### src/rtl/dmem_arbiter.sv
// Two-port arbiter/controller in front of the word-addressed data memory.
// Optional round-robin arbitration: define DMEM_ARB_ROUND_ROBIN_EN (default is fixed priority, port 0 wins).
module dmem_arbiter #(
  parameter int ADDR_W = 32,
  parameter int DATA_W = 32
) (
  input  logic              clk,
  input  logic              reset,
  input  logic              p0_req_valid,
  output logic              p0_req_ready,
  input  logic              p0_req_we,
  input  logic [1:0]        p0_req_size,
  input  logic              p0_req_unsigned,
  input  logic [ADDR_W-1:0] p0_req_addr,
  input  logic [31:0]       p0_req_wdata,
  output logic              p0_rsp_valid,
  input  logic              p0_rsp_ready,
  output logic [31:0]       p0_rsp_rdata,
  output logic              p0_rsp_err,
  input  logic              p1_req_valid,
  output logic              p1_req_ready,
  input  logic              p1_req_we,
  input  logic [1:0]        p1_req_size,
  input  logic              p1_req_unsigned,
  input  logic [ADDR_W-1:0] p1_req_addr,
  input  logic [31:0]       p1_req_wdata,
  output logic              p1_rsp_valid,
  input  logic              p1_rsp_ready,
  output logic [31:0]       p1_rsp_rdata,
  output logic              p1_rsp_err,
  output logic [ADDR_W-1:0] mem_addr,
  output logic [31:0]       mem_wdata,
  output logic [3:0]        mem_mask,
  output logic              mem_cs_n,
  output logic              mem_wr_en_n,
  output logic              mem_rd_en,
  input  logic [31:0]       mem_rdata
);

  generate
    if (DATA_W != 32) begin : g_bad_data_w
      $error("dmem_arbiter: DATA_W must be 32");
    end
  endgenerate

  typedef enum logic [1:0] {S_IDLE, S_ACCESS, S_RESP} state_t;

  state_t      r_state, w_next;
  logic        r_last_grant;
  logic        r_port, r_we, r_uns, r_err;
  logic [1:0]  r_size, r_addr_lo;
  logic [31:0] r_rdata;

  logic              w_prefer_p1, w_gnt0, w_gnt1, w_accept, w_bad, w_rsp_ready;
  logic              w_we, w_uns;
  logic [1:0]        w_size;
  logic [ADDR_W-1:0] w_addr;
  logic [31:0]       w_wdata, w_lane_wdata, w_shift, w_load;
  logic [3:0]        w_mask;

`ifdef DMEM_ARB_ROUND_ROBIN_EN
  assign w_prefer_p1 = ~r_last_grant;
`else
  assign w_prefer_p1 = r_last_grant & 1'b0;
`endif

  assign w_gnt0   = p0_req_valid & (~p1_req_valid | ~w_prefer_p1);
  assign w_gnt1   = p1_req_valid & ~w_gnt0;
  assign w_accept = (r_state == S_IDLE) & (w_gnt0 | w_gnt1);

  assign p0_req_ready = (r_state == S_IDLE) & w_gnt0;
  assign p1_req_ready = (r_state == S_IDLE) & w_gnt1;

  assign w_we    = w_gnt1 ? p1_req_we       : p0_req_we;
  assign w_size  = w_gnt1 ? p1_req_size     : p0_req_size;
  assign w_uns   = w_gnt1 ? p1_req_unsigned : p0_req_unsigned;
  assign w_addr  = w_gnt1 ? p1_req_addr     : p0_req_addr;
  assign w_wdata = w_gnt1 ? p1_req_wdata    : p0_req_wdata;

  assign w_bad = (w_size == 2'd3) |
                 ((w_size == 2'd1) & w_addr[0]) |
                 ((w_size == 2'd2) & (w_addr[1:0] != 2'b00));

  always_comb begin
    w_mask       = 4'b1111;
    w_lane_wdata = w_wdata;
    case (w_size)
      2'd0: begin
        w_mask       = 4'b0001 << w_addr[1:0];
        w_lane_wdata = {4{w_wdata[7:0]}};
      end
      2'd1: begin
        w_mask       = 4'b0011 << w_addr[1:0];
        w_lane_wdata = {2{w_wdata[15:0]}};
      end
      default: ;
    endcase
  end

  assign w_shift = mem_rdata >> {r_addr_lo, 3'b000};

  always_comb begin
    w_load = w_shift;
    case (r_size)
      2'd0: w_load = r_uns ? {24'd0, w_shift[7:0]}  : {{24{w_shift[7]}}, w_shift[7:0]};
      2'd1: w_load = r_uns ? {16'd0, w_shift[15:0]} : {{16{w_shift[15]}}, w_shift[15:0]};
      default: ;
    endcase
  end

  assign w_rsp_ready = r_port ? p1_rsp_ready : p0_rsp_ready;

  always_comb begin
    w_next = r_state;
    case (r_state)
      S_IDLE:   if (w_accept) w_next = w_bad ? S_RESP : S_ACCESS;
      S_ACCESS: w_next = S_RESP;
      S_RESP:   if (w_rsp_ready) w_next = S_IDLE;
      default:  w_next = S_IDLE;
    endcase
  end

  always_ff @(posedge clk) begin
    if (reset) begin
      r_state      <= S_IDLE;
      r_last_grant <= 1'b1;
      r_port       <= 1'b0;
      r_we         <= 1'b0;
      r_uns        <= 1'b0;
      r_size       <= 2'd0;
      r_addr_lo    <= 2'd0;
      r_err        <= 1'b0;
      r_rdata      <= '0;
      mem_cs_n     <= 1'b1;
      mem_wr_en_n  <= 1'b1;
      mem_rd_en    <= 1'b0;
      mem_mask     <= '0;
      mem_addr     <= '0;
      mem_wdata    <= '0;
    end else begin
      r_state <= w_next;
      case (r_state)
        S_IDLE: begin
          if (w_accept) begin
            r_last_grant <= w_gnt1;
            r_port       <= w_gnt1;
            r_we         <= w_we;
            r_uns        <= w_uns;
            r_size       <= w_size;
            r_addr_lo    <= w_addr[1:0];
            r_rdata      <= '0;
            r_err        <= w_bad;
            // Bad requests skip ACCESS entirely, so memory is never selected.
            if (!w_bad) begin
              mem_cs_n    <= 1'b0;
              mem_rd_en   <= ~w_we;
              mem_wr_en_n <= ~w_we;
              mem_mask    <= w_mask;
              mem_addr    <= {w_addr[ADDR_W-1:2], 2'b00};
              mem_wdata   <= w_lane_wdata;
            end
          end
        end
        S_ACCESS: begin
          r_rdata     <= r_we ? 32'd0 : w_load;
          mem_cs_n    <= 1'b1;
          mem_wr_en_n <= 1'b1;
          mem_rd_en   <= 1'b0;
          mem_mask    <= '0;
          mem_addr    <= '0;
          mem_wdata   <= '0;
        end
        default: ;
      endcase
    end
  end

  assign p0_rsp_valid = (r_state == S_RESP) & ~r_port;
  assign p1_rsp_valid = (r_state == S_RESP) &  r_port;
  assign p0_rsp_rdata = p0_rsp_valid ? r_rdata : 32'd0;
  assign p1_rsp_rdata = p1_rsp_valid ? r_rdata : 32'd0;
  assign p0_rsp_err   = p0_rsp_valid & r_err;
  assign p1_rsp_err   = p1_rsp_valid & r_err;

endmodule

### config.mk
export PLATFORM = asap7
export DESIGN_NAME = dmem_arbiter
export DESIGN_NICKNAME = d
export VERILOG_FILES = /design/src/rtl/dmem_arbiter.sv
export SDC_FILE = /design/constraint.sdc
export NUM_CORES = 1
export LEC_CHECK = 0
export ABC_CLOCK_PERIOD_IN_PS = 1150
export BUFFER_PORTS_ARGS = -buffer_cell BUFx2_ASAP7_75t_R
export CORE_UTILIZATION = 35
export CORNER = WC
export DETAILED_ROUTE_END_ITERATION = 10
export PLACE_DENSITY = 0.58
export SLEW_MARGIN = 20
export SYNTH_ARGS = -nofsm -noshare
export SYNTH_HDL_FRONTEND = slang
export SYNTH_SLANG_ARGS = --single-unit
### constraint.sdc
# times in ps, capacitances in fF
create_clock -name clk -period 1150 [get_ports clk]
set_clock_uncertainty 5 [all_clocks]
set_input_delay 287.5 -clock clk [delete_from_list [all_inputs] [get_ports clk]]
set_output_delay 287.5 -clock clk [all_outputs]
set_load 1 [all_outputs]
# After elaboration in Yosys (flattened, before gate mapping)
# Index checks and enable logic that the tools add are counted.
# word_totals
reg_bits	113
input_bits	174
output_inout_bits	141
elab_cells	87
# op_classes
eq_ne	9
shift	3
mux	36
bitwise_logic	16
n_reduce_logical	9
# ops
operator	n
32-bit two-way mux	12
32-bit case mux with 2 select lines	5
32-bit by 5-bit >> shifter with 32-bit output	1
4-bit case mux with 2 select lines	2
1-bit AND	10
2-bit two-way mux	4
4-bit two-way mux	2
1-bit two-way mux	7
2-bit by 1-bit equality test with 1-bit output (second input constant)	3
2-bit equality test (second input constant)	3
2-bit zero test	3
2-bit != test (second input constant)	3
1-bit case mux with 2 select lines	3
2-bit case mux with 3 select lines	1
2-bit AND reduction	3
2-bit nonzero test	2
1-bit by 2-bit left shift with 4-bit output (first input constant)	1
2-bit by 2-bit left shift with 4-bit output (first input constant)	1
1-bit inverter	3
1-bit OR	3
3-bit AND reduction	1

# Logic depth before layout (Yosys ltp)
# Gate-level depths: netlist of run 1.
# logic_depth
depth_word	10
mapped_depth	11
ltp_nobuf	7

# Worst setup path after synthesis of run 1
# No wires, ideal clock.
# synth_path
path_kind	in2out
start	in p1_req_valid
end	out p1_req_ready
t_arrival_ps	514.4
required_time_ps	857.5
slack_ps	343.1
stages	5
n_path_buf	4
path_cell_list	BUFx3 > BUFx2 > BUFx2 > BUFx2 > AND3x1
# synth_via
elab_chain_cells	2
# synth_rtl
element	line	source
from (decl)	20	input logic p1_req_valid,
1-bit AND	68	assign w_gnt1 = p1_req_valid & ~w_gnt0;
1-bit AND	72	assign p1_req_ready = (r_state == S_IDLE) & w_gnt1;
to (decl)	21	output logic p1_req_ready,
# No other way between the ends.

# Final worst setup path of run 1
# layout_path
start	in p0_req_valid
end	out p1_req_ready
# layout_via
elab_chain_cells	3
# layout_rtl
element	line	source
from (decl)	9	input logic p0_req_valid,
1-bit inverter	68	
1-bit AND	68	
1-bit AND	72	
# No other way between the ends.

==> flow_summary.json, run 1 <==
{
  "ir_worst_vdd_mv": 0.620,
  "ys.warnings.count": 1,
  "ant_nets": 0,
  "synth_area_leaders": "DFFHQNx1 (30%), AO21x1 (10%), AND3x1 (7.2%), BUFx2 (6.8%), NOR2x1 (6.7%)",
  "drc": 0,
  "crit_path_frequent_cell": "BUFx2",
  "postCtsSetupBuffers": 0,
  "stdcell_count": 1313,
  "die-area_sq_um": 386,
  "tritoncts": "done",
  "area_growth_pct": 18.0,
  "drive_above_1_share_pct": 41.2,
  "drtPass1Iterations": 4,
  "rows": 65,
  "root_buffer": "BUFx4",
  "clkSlewWorstSetupHoldPaths_ps": 43,
  "cts.sinks": 111,
  "yosysTopAreaCell": "DFFHQNx1",
  "start_util_pct": 35.2,
  "ys_seq_area_share_pct": 29.7,
  "tns_ps": 0,
  "report.final.slew_viol_count": 0,
  "ys_seq_elements": 111,
  "final_nets": 1355,
  "worstMarginPinSlew_ps": 236,
  "ioPinCount": 315,
  "fin_util_pct": 41.6,
  "hpwl_microns": 2450,
  "cp.arrival_ps": 517,
  "cp_cell_sequence": "BUFx2, INVx2, AND3x1, BUFx2",
  "die_y_microns": 19.6,
  "vias": 9379,
  "place_ws_ps": 254,
  "end_kind": "output port",
  "p_leak_nw": 1570,
  "hold_viol": 0,
  "max_freq_ghz": 1.24,
  "routabilityCongestion": 0.572,
  "wl_m4_microns": 357,
  "htreeDepth": 3,
  "hp-class": "reg2reg",
  "post-synth-top-count-cell": "AO21x1",
  "synth_area_sq_um": 109,
  "dr_wl_m3_microns": 1440,
  "cts_resized": 0,
  "synth_cell_type_count": 32,
  "crit_fanout": 31,
  "avgSynthCellArea_sq_um": 0.112,
  "grt_pass1_wl_microns": 4720,
  "wl_microns": 3180,
  "final-setup-viol-count": 0,
  "synth.top_cell.area_share_pct": 29.7,
  "die_w_microns": 19.6,
  "slowest_stage": "INVx2",
  "diodes": 0,
  "cts_buffer_depth": 2,
  "final.period_utilization_pct": 70.4,
  "fin_ws_ps": 341,
  "status": "complete, no violations",
  "clock_latency_ps": 97,
  "core-area_sq_um": 309,
  "yosys_most_used_dff": "DFFHQNx1",
  "drv_cap": 0,
  "crit_path_start_kind": "input pin",
  "fill_cells": 1724,
  "synth_common_cells": "AO21x1 (128), DFFHQNx1 (111), INVx1 (108)",
  "critPathKind": "in2out",
  "grt_max_degree": 47,
  "cts_buffers": 9,
  "grt_use_total_pct": 9.67,
  "grt_pass1_vias": 8734,
  "io_buffers": 312,
  "m2_length_microns": 1220,
  "vias_per_cell": 7.14,
  "finalPower_uw": 332,
  "cts_hold_buf": 0,
  "dp_cells": 1296,
  "slew_headroom_pct": 26.2,
  "slowest_delay_ps": 81,
  "grt-ovfl-total": 0,
  "period_minus_slack_ps": 809,
  "rsz0062_at_grt": "no",
  "synth_cells": 971,
  "required_ps": 858,
  "drtIter0Drc": 204,
  "synth-async-reset-ratio_pct": 0,
  "wl_per_cell_microns": 2.42,
  "p_per_area_mw_per_mm2": 2580
}
==> cells by family (layout without fill, tap and decap cells) <==
kind of cell	count (synthesis)	after routing	synth area share [%]
AND/OR/NAND/NOR	306	306	24.7
flip-flops	111	111	29.7
buffers and inverters	244	455	14.7
other	1	2	0.0402
AO/OA/AOI/OAI	309	309	30.8
==> report_power, final <==
part	internal, mW	switching, mW
registers	0.118	0.0131
logic	0.0682	0.0736
clock network	0.0279	0.0292
==> layout make-up <==
class / count / area, sq um / area share, %
clock buffer: 12 / 2.00 / 1.56
clock inverter: 1 / 0.0729 / 0.0568
inverter: 112 / 5.07 / 3.95
multi-input combinational: 615 / 60.4 / 47.1
sequential: 111 / 32.4 / 25.2
tap: 130 / 3.79 / 2.95
tie: 2 / 0.0875 / 0.0681
timing repair buffer: 330 / 24.6 / 19.1
==> sequential cells by signal, indices dropped and copies added, names as in the netlist <==
signal	cells
mem_wdata	32
r_rdata	32
mem_addr	30
mem_mask	4
r_addr_lo	2
r_size	2
r_state	2
mem_cs_n	1
mem_rd_en	1
mem_wr_en_n	1
r_err	1
r_port	1
r_uns	1
r_we	1
==> worst paths after layout <==
check	startpoint	end	slack, ps	cells after the start
hold / removal	mem_addr[23]$_SDFFE_PP0P_	mem_addr[23]$_SDFFE_PP0P_	71	1
setup / recovery	p0_req_valid	p1_req_ready	341	4
hold reg to reg	mem_addr[23]$_SDFFE_PP0P_	mem_addr[23]$_SDFFE_PP0P_	71	1
setup reg to reg	r_state[0]$_SDFFE_PP0P_	mem_wdata[8]$_SDFFE_PP0P_	489	7
==> critical path: cells and delay by family <==
family	cells	cell delay [ps]
and+or+nand+nor	1	68
buffers and inverters	3	159
==> per-stage QoR <==
| stage | hold slack (ps) | instance area [sq um] |
|---|---|---|
| global placement | 71.9 | 126 |
| detailed placement | 72.4 | 126 |
| floorplan | 69.3 | 109 |
| CTS | 72.3 | 128 |
| global route | 73.7 | 128 |
| finish | 71.4 | 128 |
==> placed cells by master (no fill, tap or decap), drive strengths merged <==
| cell type | count |
|---|---|
| OR4 | 2 |
| NOR2 | 83 |
| AOI22 | 21 |
| AO32 | 41 |
| TIELO | 2 |
| OA221 | 1 |
| OA211 | 40 |
| AO21 | 128 |
| BUF | 342 |
| OA21 | 33 |
| OA22 | 6 |
| NAND2 | 58 |
| OAI21 | 2 |
| OR3 | 17 |
| OR2 | 11 |
| OA222 | 1 |
| OR5 | 1 |
| AOI21 | 12 |
| OAI22 | 14 |
| INV | 113 |
| AOI211 | 2 |
| AND2 | 44 |
| AND3 | 89 |
| DFFHQN | 111 |
| AND4 | 1 |
| AO221 | 8 |
==> routing by layer <==
metal / vias up / GRT usage [%] / share of wire (%)
M5: 0 / 2.93 / 4.9
M1: 3696 / - / -
M7: - / 0 / 0
M3: 619 / 18.8 / 45
M6: 0 / 0 / 0
M4: 168 / 3.97 / 11
M2: 4896 / 21.5 / 38
Note: power is estimated with default switching activity, not from simulation.
==> inputs of run 2 (changes only) <==
--- a/config.mk
+++ b/config.mk
@@ -5,7 +5,7 @@
 export SDC_FILE = /design/constraint.sdc
 export NUM_CORES = 1
 export LEC_CHECK = 0
-export ABC_CLOCK_PERIOD_IN_PS = 1150
+export ABC_CLOCK_PERIOD_IN_PS = 790
 export BUFFER_PORTS_ARGS = -buffer_cell BUFx2_ASAP7_75t_R
 export CORE_UTILIZATION = 35
 export CORNER = WC
==> constraint.sdc (replaced) <==
# times in ps, capacitances in fF
create_clock -name clk -period 790 [get_ports clk]
set_clock_uncertainty 5 [all_clocks]
set_input_delay 197.5 -clock clk [delete_from_list [all_inputs] [get_ports clk]]
set_output_delay 197.5 -clock clk [all_outputs]
set_load 1 [all_outputs]
==> run 2 against run 1 <==
  * Total power is 45% higher
  * Wire length is 0.28% lower
  * Cell area is 0.47% higher
  * Flip-flop and latch count stayed put
  * Highest routed layer unchanged
==> flow_summary.json, run 2 (same netlist as run 1, synthesis figures left out) <==
{
  "end_kind": "output port",
  "crit_fanout": 35,
  "cts_buffers": 9,
  "cp.arrival_ps": 475,
  "vias": 9395,
  "grt_pass1_wl_microns": 4660,
  "ioPinCount": 315,
  "rows": 65,
  "clock_latency_ps": 101,
  "clkSlewWorstSetupHoldPaths_ps": 50,
  "postCtsSetupBuffers": 0,
  "hold_path_depth": 1,
  "grt-ovfl-total": 0,
  "drv_cap": 0,
  "cts_buffer_depth": 2,
  "vias_per_cell": 7.12,
  "final.period_utilization_pct": 85.8,
  "drtIter0Drc": 207,
  "grt_pass1_vias": 8619,
  "io_buffers": 312,
  "dr_wl_m3_microns": 1430,
  "die_y_microns": 19.6,
  "diodes": 0,
  "final_cell_mix": "BUFx2 (321), AO21x1 (128), DFFHQNx1 (109)",
  "final_common_cell": "BUFx2",
  "final-setup-viol-count": 0,
  "slew_headroom_pct": 37.6,
  "die_w_microns": 19.6,
  "wl_per_cell_microns": 2.40,
  "period_minus_slack_ps": 678,
  "finalPower_uw": 482,
  "rsz0062_at_grt": "no",
  "htreeDepth": 3,
  "routabilityCongestion": 0.570,
  "grt_max_degree": 77,
  "grt_use_total_pct": 9.59,
  "area_growth_pct": 18.6,
  "ir_worst_vdd_mv": 0.901,
  "wl_microns": 3170,
  "reg.largest.list": "mem_wdata x32, r_rdata x32, mem_addr x30",
  "die-area_sq_um": 386,
  "dp_cells": 1302,
  "start_util_pct": 35.2,
  "crit_path_start_kind": "register",
  "cts_resized": 0,
  "drtPass1Iterations": 4,
  "tritoncts": "done",
  "ant_nets": 0,
  "drc": 0,
  "p_leak_nw": 1570,
  "report.final.slew_viol_count": 0,
  "dr.max_layer_used": "M5",
  "worstMarginPinSlew_ps": 200,
  "hpwl_microns": 2460,
  "tns_ps": 0,
  "fill_cells": 1728,
  "wl_m4_microns": 376,
  "cts_hold_buf": 0,
  "max_freq_ghz": 1.48,
  "critPathKind": "reg2out",
  "required_ps": 588,
  "core-area_sq_um": 309,
  "stdcell_count": 1320,
  "hold_viol": 0,
  "p_per_area_mw_per_mm2": 3730,
  "cts.sinks": 111,
  "drive_above_1_share_pct": 41.5,
  "m2_length_microns": 1210,
  "status": "complete, no violations",
  "final_nets": 1359,
  "rr_worst_depth": 6,
  "root_buffer": "BUFx4",
  "hp-class": "reg2reg"
}
==> run 2: cell types whose count changed in the layout (fill, tap and decap cells not counted), sizes merged <==
cell / before / now
BUF: 342 / 347
CKINVDC: 0 / 1
INV: 113 / 114
==> run 2: per-layer routing <==
layer  up-vias  global-route usage, %
M5           0                   2.66
M4         162                   4.26
M7           -                      0
M3         650                   18.6
M2        4876                   21.2
M1        3707                      -
M6           0                      0
==> run 2: through the flow <==
step | hold WS [ps] | cell area (sq um) | setup slack (ps) | util (%)
6_report | 72.4 | 129 | 112 | 41.8
5_1_grt | 74.5 | 129 | 90.3 | 41.8
4_1_cts | 73.0 | 129 | 120 | 41.7
3_5_place_dp | 72.9 | 127 | 106 | 41.0
3_3_place_gp | 72.2 | 126 | 112 | 40.9
2_1_floorplan | 69.3 | 109 | 163 | -
==> run 2: final cells by class <==
cell class | count | area [sq um] | share of cell area (%)
clock buffers | 13 | 1.75 | 1.36
clock inverters | 3 | 0.569 | 0.441
inverters | 112 | 5.07 | 3.93
multi-input cells | 615 | 60.4 | 46.8
flip-flops and latches | 111 | 32.4 | 25.1
well taps | 130 | 3.79 | 2.94
tie cells | 2 | 0.0875 | 0.0678
repair buffers | 334 | 24.9 | 19.3
==> run 2: path summary, 6_finish.rpt <==
kind | from | endpoint | slack (ps)
max reg2reg | r_state[1]$_SDFFE_PP0P_ | mem_mask[3]$_SDFFE_PP0P_ | 260
min reg2reg | mem_addr[5]$_SDFFE_PP0P_ | mem_addr[5]$_SDFFE_PP0P_ | 72
max | r_state[0]$_SDFFE_PP0P_ | p1_rsp_rdata[18] | 112
min | mem_addr[5]$_SDFFE_PP0P_ | mem_addr[5]$_SDFFE_PP0P_ | 72
==> run 2: worst max-delay path: stages, from the launching register on <==
cell and delay [ps]:
DFFHQNx1 104, INVx1 58, OR3x1 38, BUFx5 61
NOR2x1 38, BUFx2 39
==> run 2: report_power, final <==
part           internal, mW  switching (mW)
clock network        0.0356          0.0472
logic                0.0996           0.108
registers             0.172          0.0184
==> inputs of run 3 (changes only) <==
--- a/config.mk
+++ b/config.mk
@@ -7,10 +7,10 @@
 export LEC_CHECK = 0
 export ABC_CLOCK_PERIOD_IN_PS = 790
 export BUFFER_PORTS_ARGS = -buffer_cell BUFx2_ASAP7_75t_R
-export CORE_UTILIZATION = 35
+export CORE_UTILIZATION = 40
 export CORNER = WC
 export DETAILED_ROUTE_END_ITERATION = 10
-export PLACE_DENSITY = 0.58
+export PLACE_DENSITY = 0.64
 export SLEW_MARGIN = 20
 export SYNTH_ARGS = -nofsm -noshare
 export SYNTH_HDL_FRONTEND = slang
==> run 3 against run 2 <==
  * Via count fell by 0.20%
  * Register-to-register slack got worse by 32 ps
  * Clock power fell by 11%
  * Hold slack got worse by 0.52 ps
  * Die area fell by 11%
  * Utilization rose by 6.4 points
  * Maximum frequency fell by 4.2%
  * Global-route usage rose by 0.68 points
  * Critical path type unchanged
  * Largest cell class unchanged
  * Highest routed layer unchanged
==> flow_summary.json, run 3 (same netlist as run 1, synthesis figures left out) <==
{
  "drv_cap": 0,
  "cp.arrival_ps": 505,
  "grt_use_total_pct": 10.3,
  "rsz0062_at_grt": "no",
  "hp-class": "reg2reg",
  "report.final.slew_viol_count": 0,
  "wl_m4_microns": 397,
  "critPathKind": "reg2out",
  "cts_buffers": 9,
  "hold_viol": 0,
  "root_buffer": "BUFx4",
  "power_frac_seq_pct": 40.5,
  "fill_cells": 1562,
  "start_util_pct": 40.8,
  "worstMarginPinSlew_ps": 246,
  "max_freq_ghz": 1.41,
  "cts_buffer_depth": 2,
  "io_buffers": 312,
  "die_y_microns": 18.5,
  "p_leak_nw": 1570,
  "slew_headroom_pct": 23.3,
  "status": "complete, no violations",
  "vias": 9376,
  "reg.largest.list": "mem_wdata x32, r_rdata x32, mem_addr x30",
  "postCtsSetupBuffers": 0,
  "drtIter0Drc": 245,
  "vias_per_cell": 7.17,
  "crit_fanout": 35,
  "routabilityCongestion": 0.577,
  "grt_max_degree": 77,
  "final_nets": 1356,
  "final_common_cell": "BUFx2",
  "dr_wl_m3_microns": 1340,
  "reg2reg_setup_slack_ps": 229,
  "clock_latency_ps": 100,
  "grt-ovfl-total": 0,
  "clkPwrFrac_pct": 15.6,
  "area_growth_pct": 18.1,
  "m2_length_microns": 1110,
  "die_w_microns": 18.5,
  "ant_nets": 0,
  "diodes": 0,
  "wl_microns": 3040,
  "final_cell_area_sq_um": 129,
  "drtPass1Iterations": 4,
  "final-setup-viol-count": 0,
  "tns_ps": 0,
  "cts_resized": 0,
  "final.period_utilization_pct": 89.5,
  "ioPinCount": 315,
  "placed_area_sq_um": 126,
  "core-area_sq_um": 267,
  "drc": 0,
  "clkSlewWorstSetupHoldPaths_ps": 50,
  "p_int_uw": 297,
  "die-area_sq_um": 342,
  "combinationalPowerShare_pct": 43.9,
  "wl_per_cell_microns": 2.33,
  "crit_path_start_kind": "register",
  "end_kind": "output port",
  "p_per_area_mw_per_mm2": 3660,
  "final_cell_mix": "BUFx2 (319), AO21x1 (128), DFFHQNx1 (109)",
  "cts_hold_buf": 0,
  "rows": 60,
  "required_ps": 588,
  "drive_above_1_share_pct": 41.4,
  "hpwl_microns": 2350,
  "swShare_pct": 36.6,
  "switchingPower_uw": 172,
  "period_minus_slack_ps": 707,
  "grt_pass1_wl_microns": 4530,
  "place_ws_ps": 99.6,
  "cts.sinks": 111,
  "fin_ws_ps": 82.6,
  "grt_pass1_vias": 8678,
  "ir_worst_vdd_mv": 1.16,
  "htreeDepth": 3,
  "tritoncts": "done",
  "finalPower_uw": 471
}
## run 3: worst paths after layout
kind | start | to | cells after the start
worst max-delay path | r_state[0]$_SDFFE_PP0P_ | p1_rsp_rdata[26] | 5
worst min-delay path | mem_addr[5]$_SDFFE_PP0P_ | mem_addr[5]$_SDFFE_PP0P_ | 1
worst max register to register | r_state[0]$_SDFFE_PP0P_ | mem_mask[0]$_SDFFE_PP0P_ | 7
worst min register to register | mem_addr[5]$_SDFFE_PP0P_ | mem_addr[5]$_SDFFE_PP0P_ | 1
## run 3: per-stage QoR
stage | hold slack (ps) | util (%) | instances
detailed placement | 71.5 | 47.1 | 1287
finish | 71.9 | 48.2 | 1307
CTS | 72.6 | 47.9 | 1303
global route | 74.8 | 48.2 | 1307
global placement | 71.6 | 47.1 | 1287
floorplan | 69.3 | - | 972
## run 3: power groups by stage
stage	combinational, mW	clock [mW]	sequential, mW
after floorplan	0.176	0	0.192
after global placement	0.205	0	0.197
after detailed placement	0.205	0	0.197
after CTS	0.206	0.0750	0.191
after global routing	0.218	0.0782	0.192
final	0.207	0.0734	0.191
## run 3: worst max-delay path: stages, from the launching register on
cell and delay [ps]:
DFFHQNx1 105, INVx1 59, OR3x1 37, BUFx3 88, NOR2x1 43, BUFx2 41
## run 3: layout make-up
class                      count  area [sq um]  share of cell area [%]
multi-input combinational    615          60.4                    47.0
tie                            2        0.0875                  0.0680
clock buffer                  11          1.24                   0.964
timing repair buffer         331          24.9                    19.3
clock inverter                 5         0.962                   0.748
tap                          120          3.50                    2.72
sequential                   111          32.4                    25.2
inverter                     112          5.07                    3.95
## run 3: routing by layer
layer / vias up / global-route usage [%] / part of all wire, %
M1: 3701 / - / -
M2: 4851 / 21.9 / 36
M3: 643 / 19.1 / 44
M4: 181 / 5.52 / 13
M5: 0 / 4.12 / 6.5
M6: 0 / 0 / 0
M7: - / 0 / 0
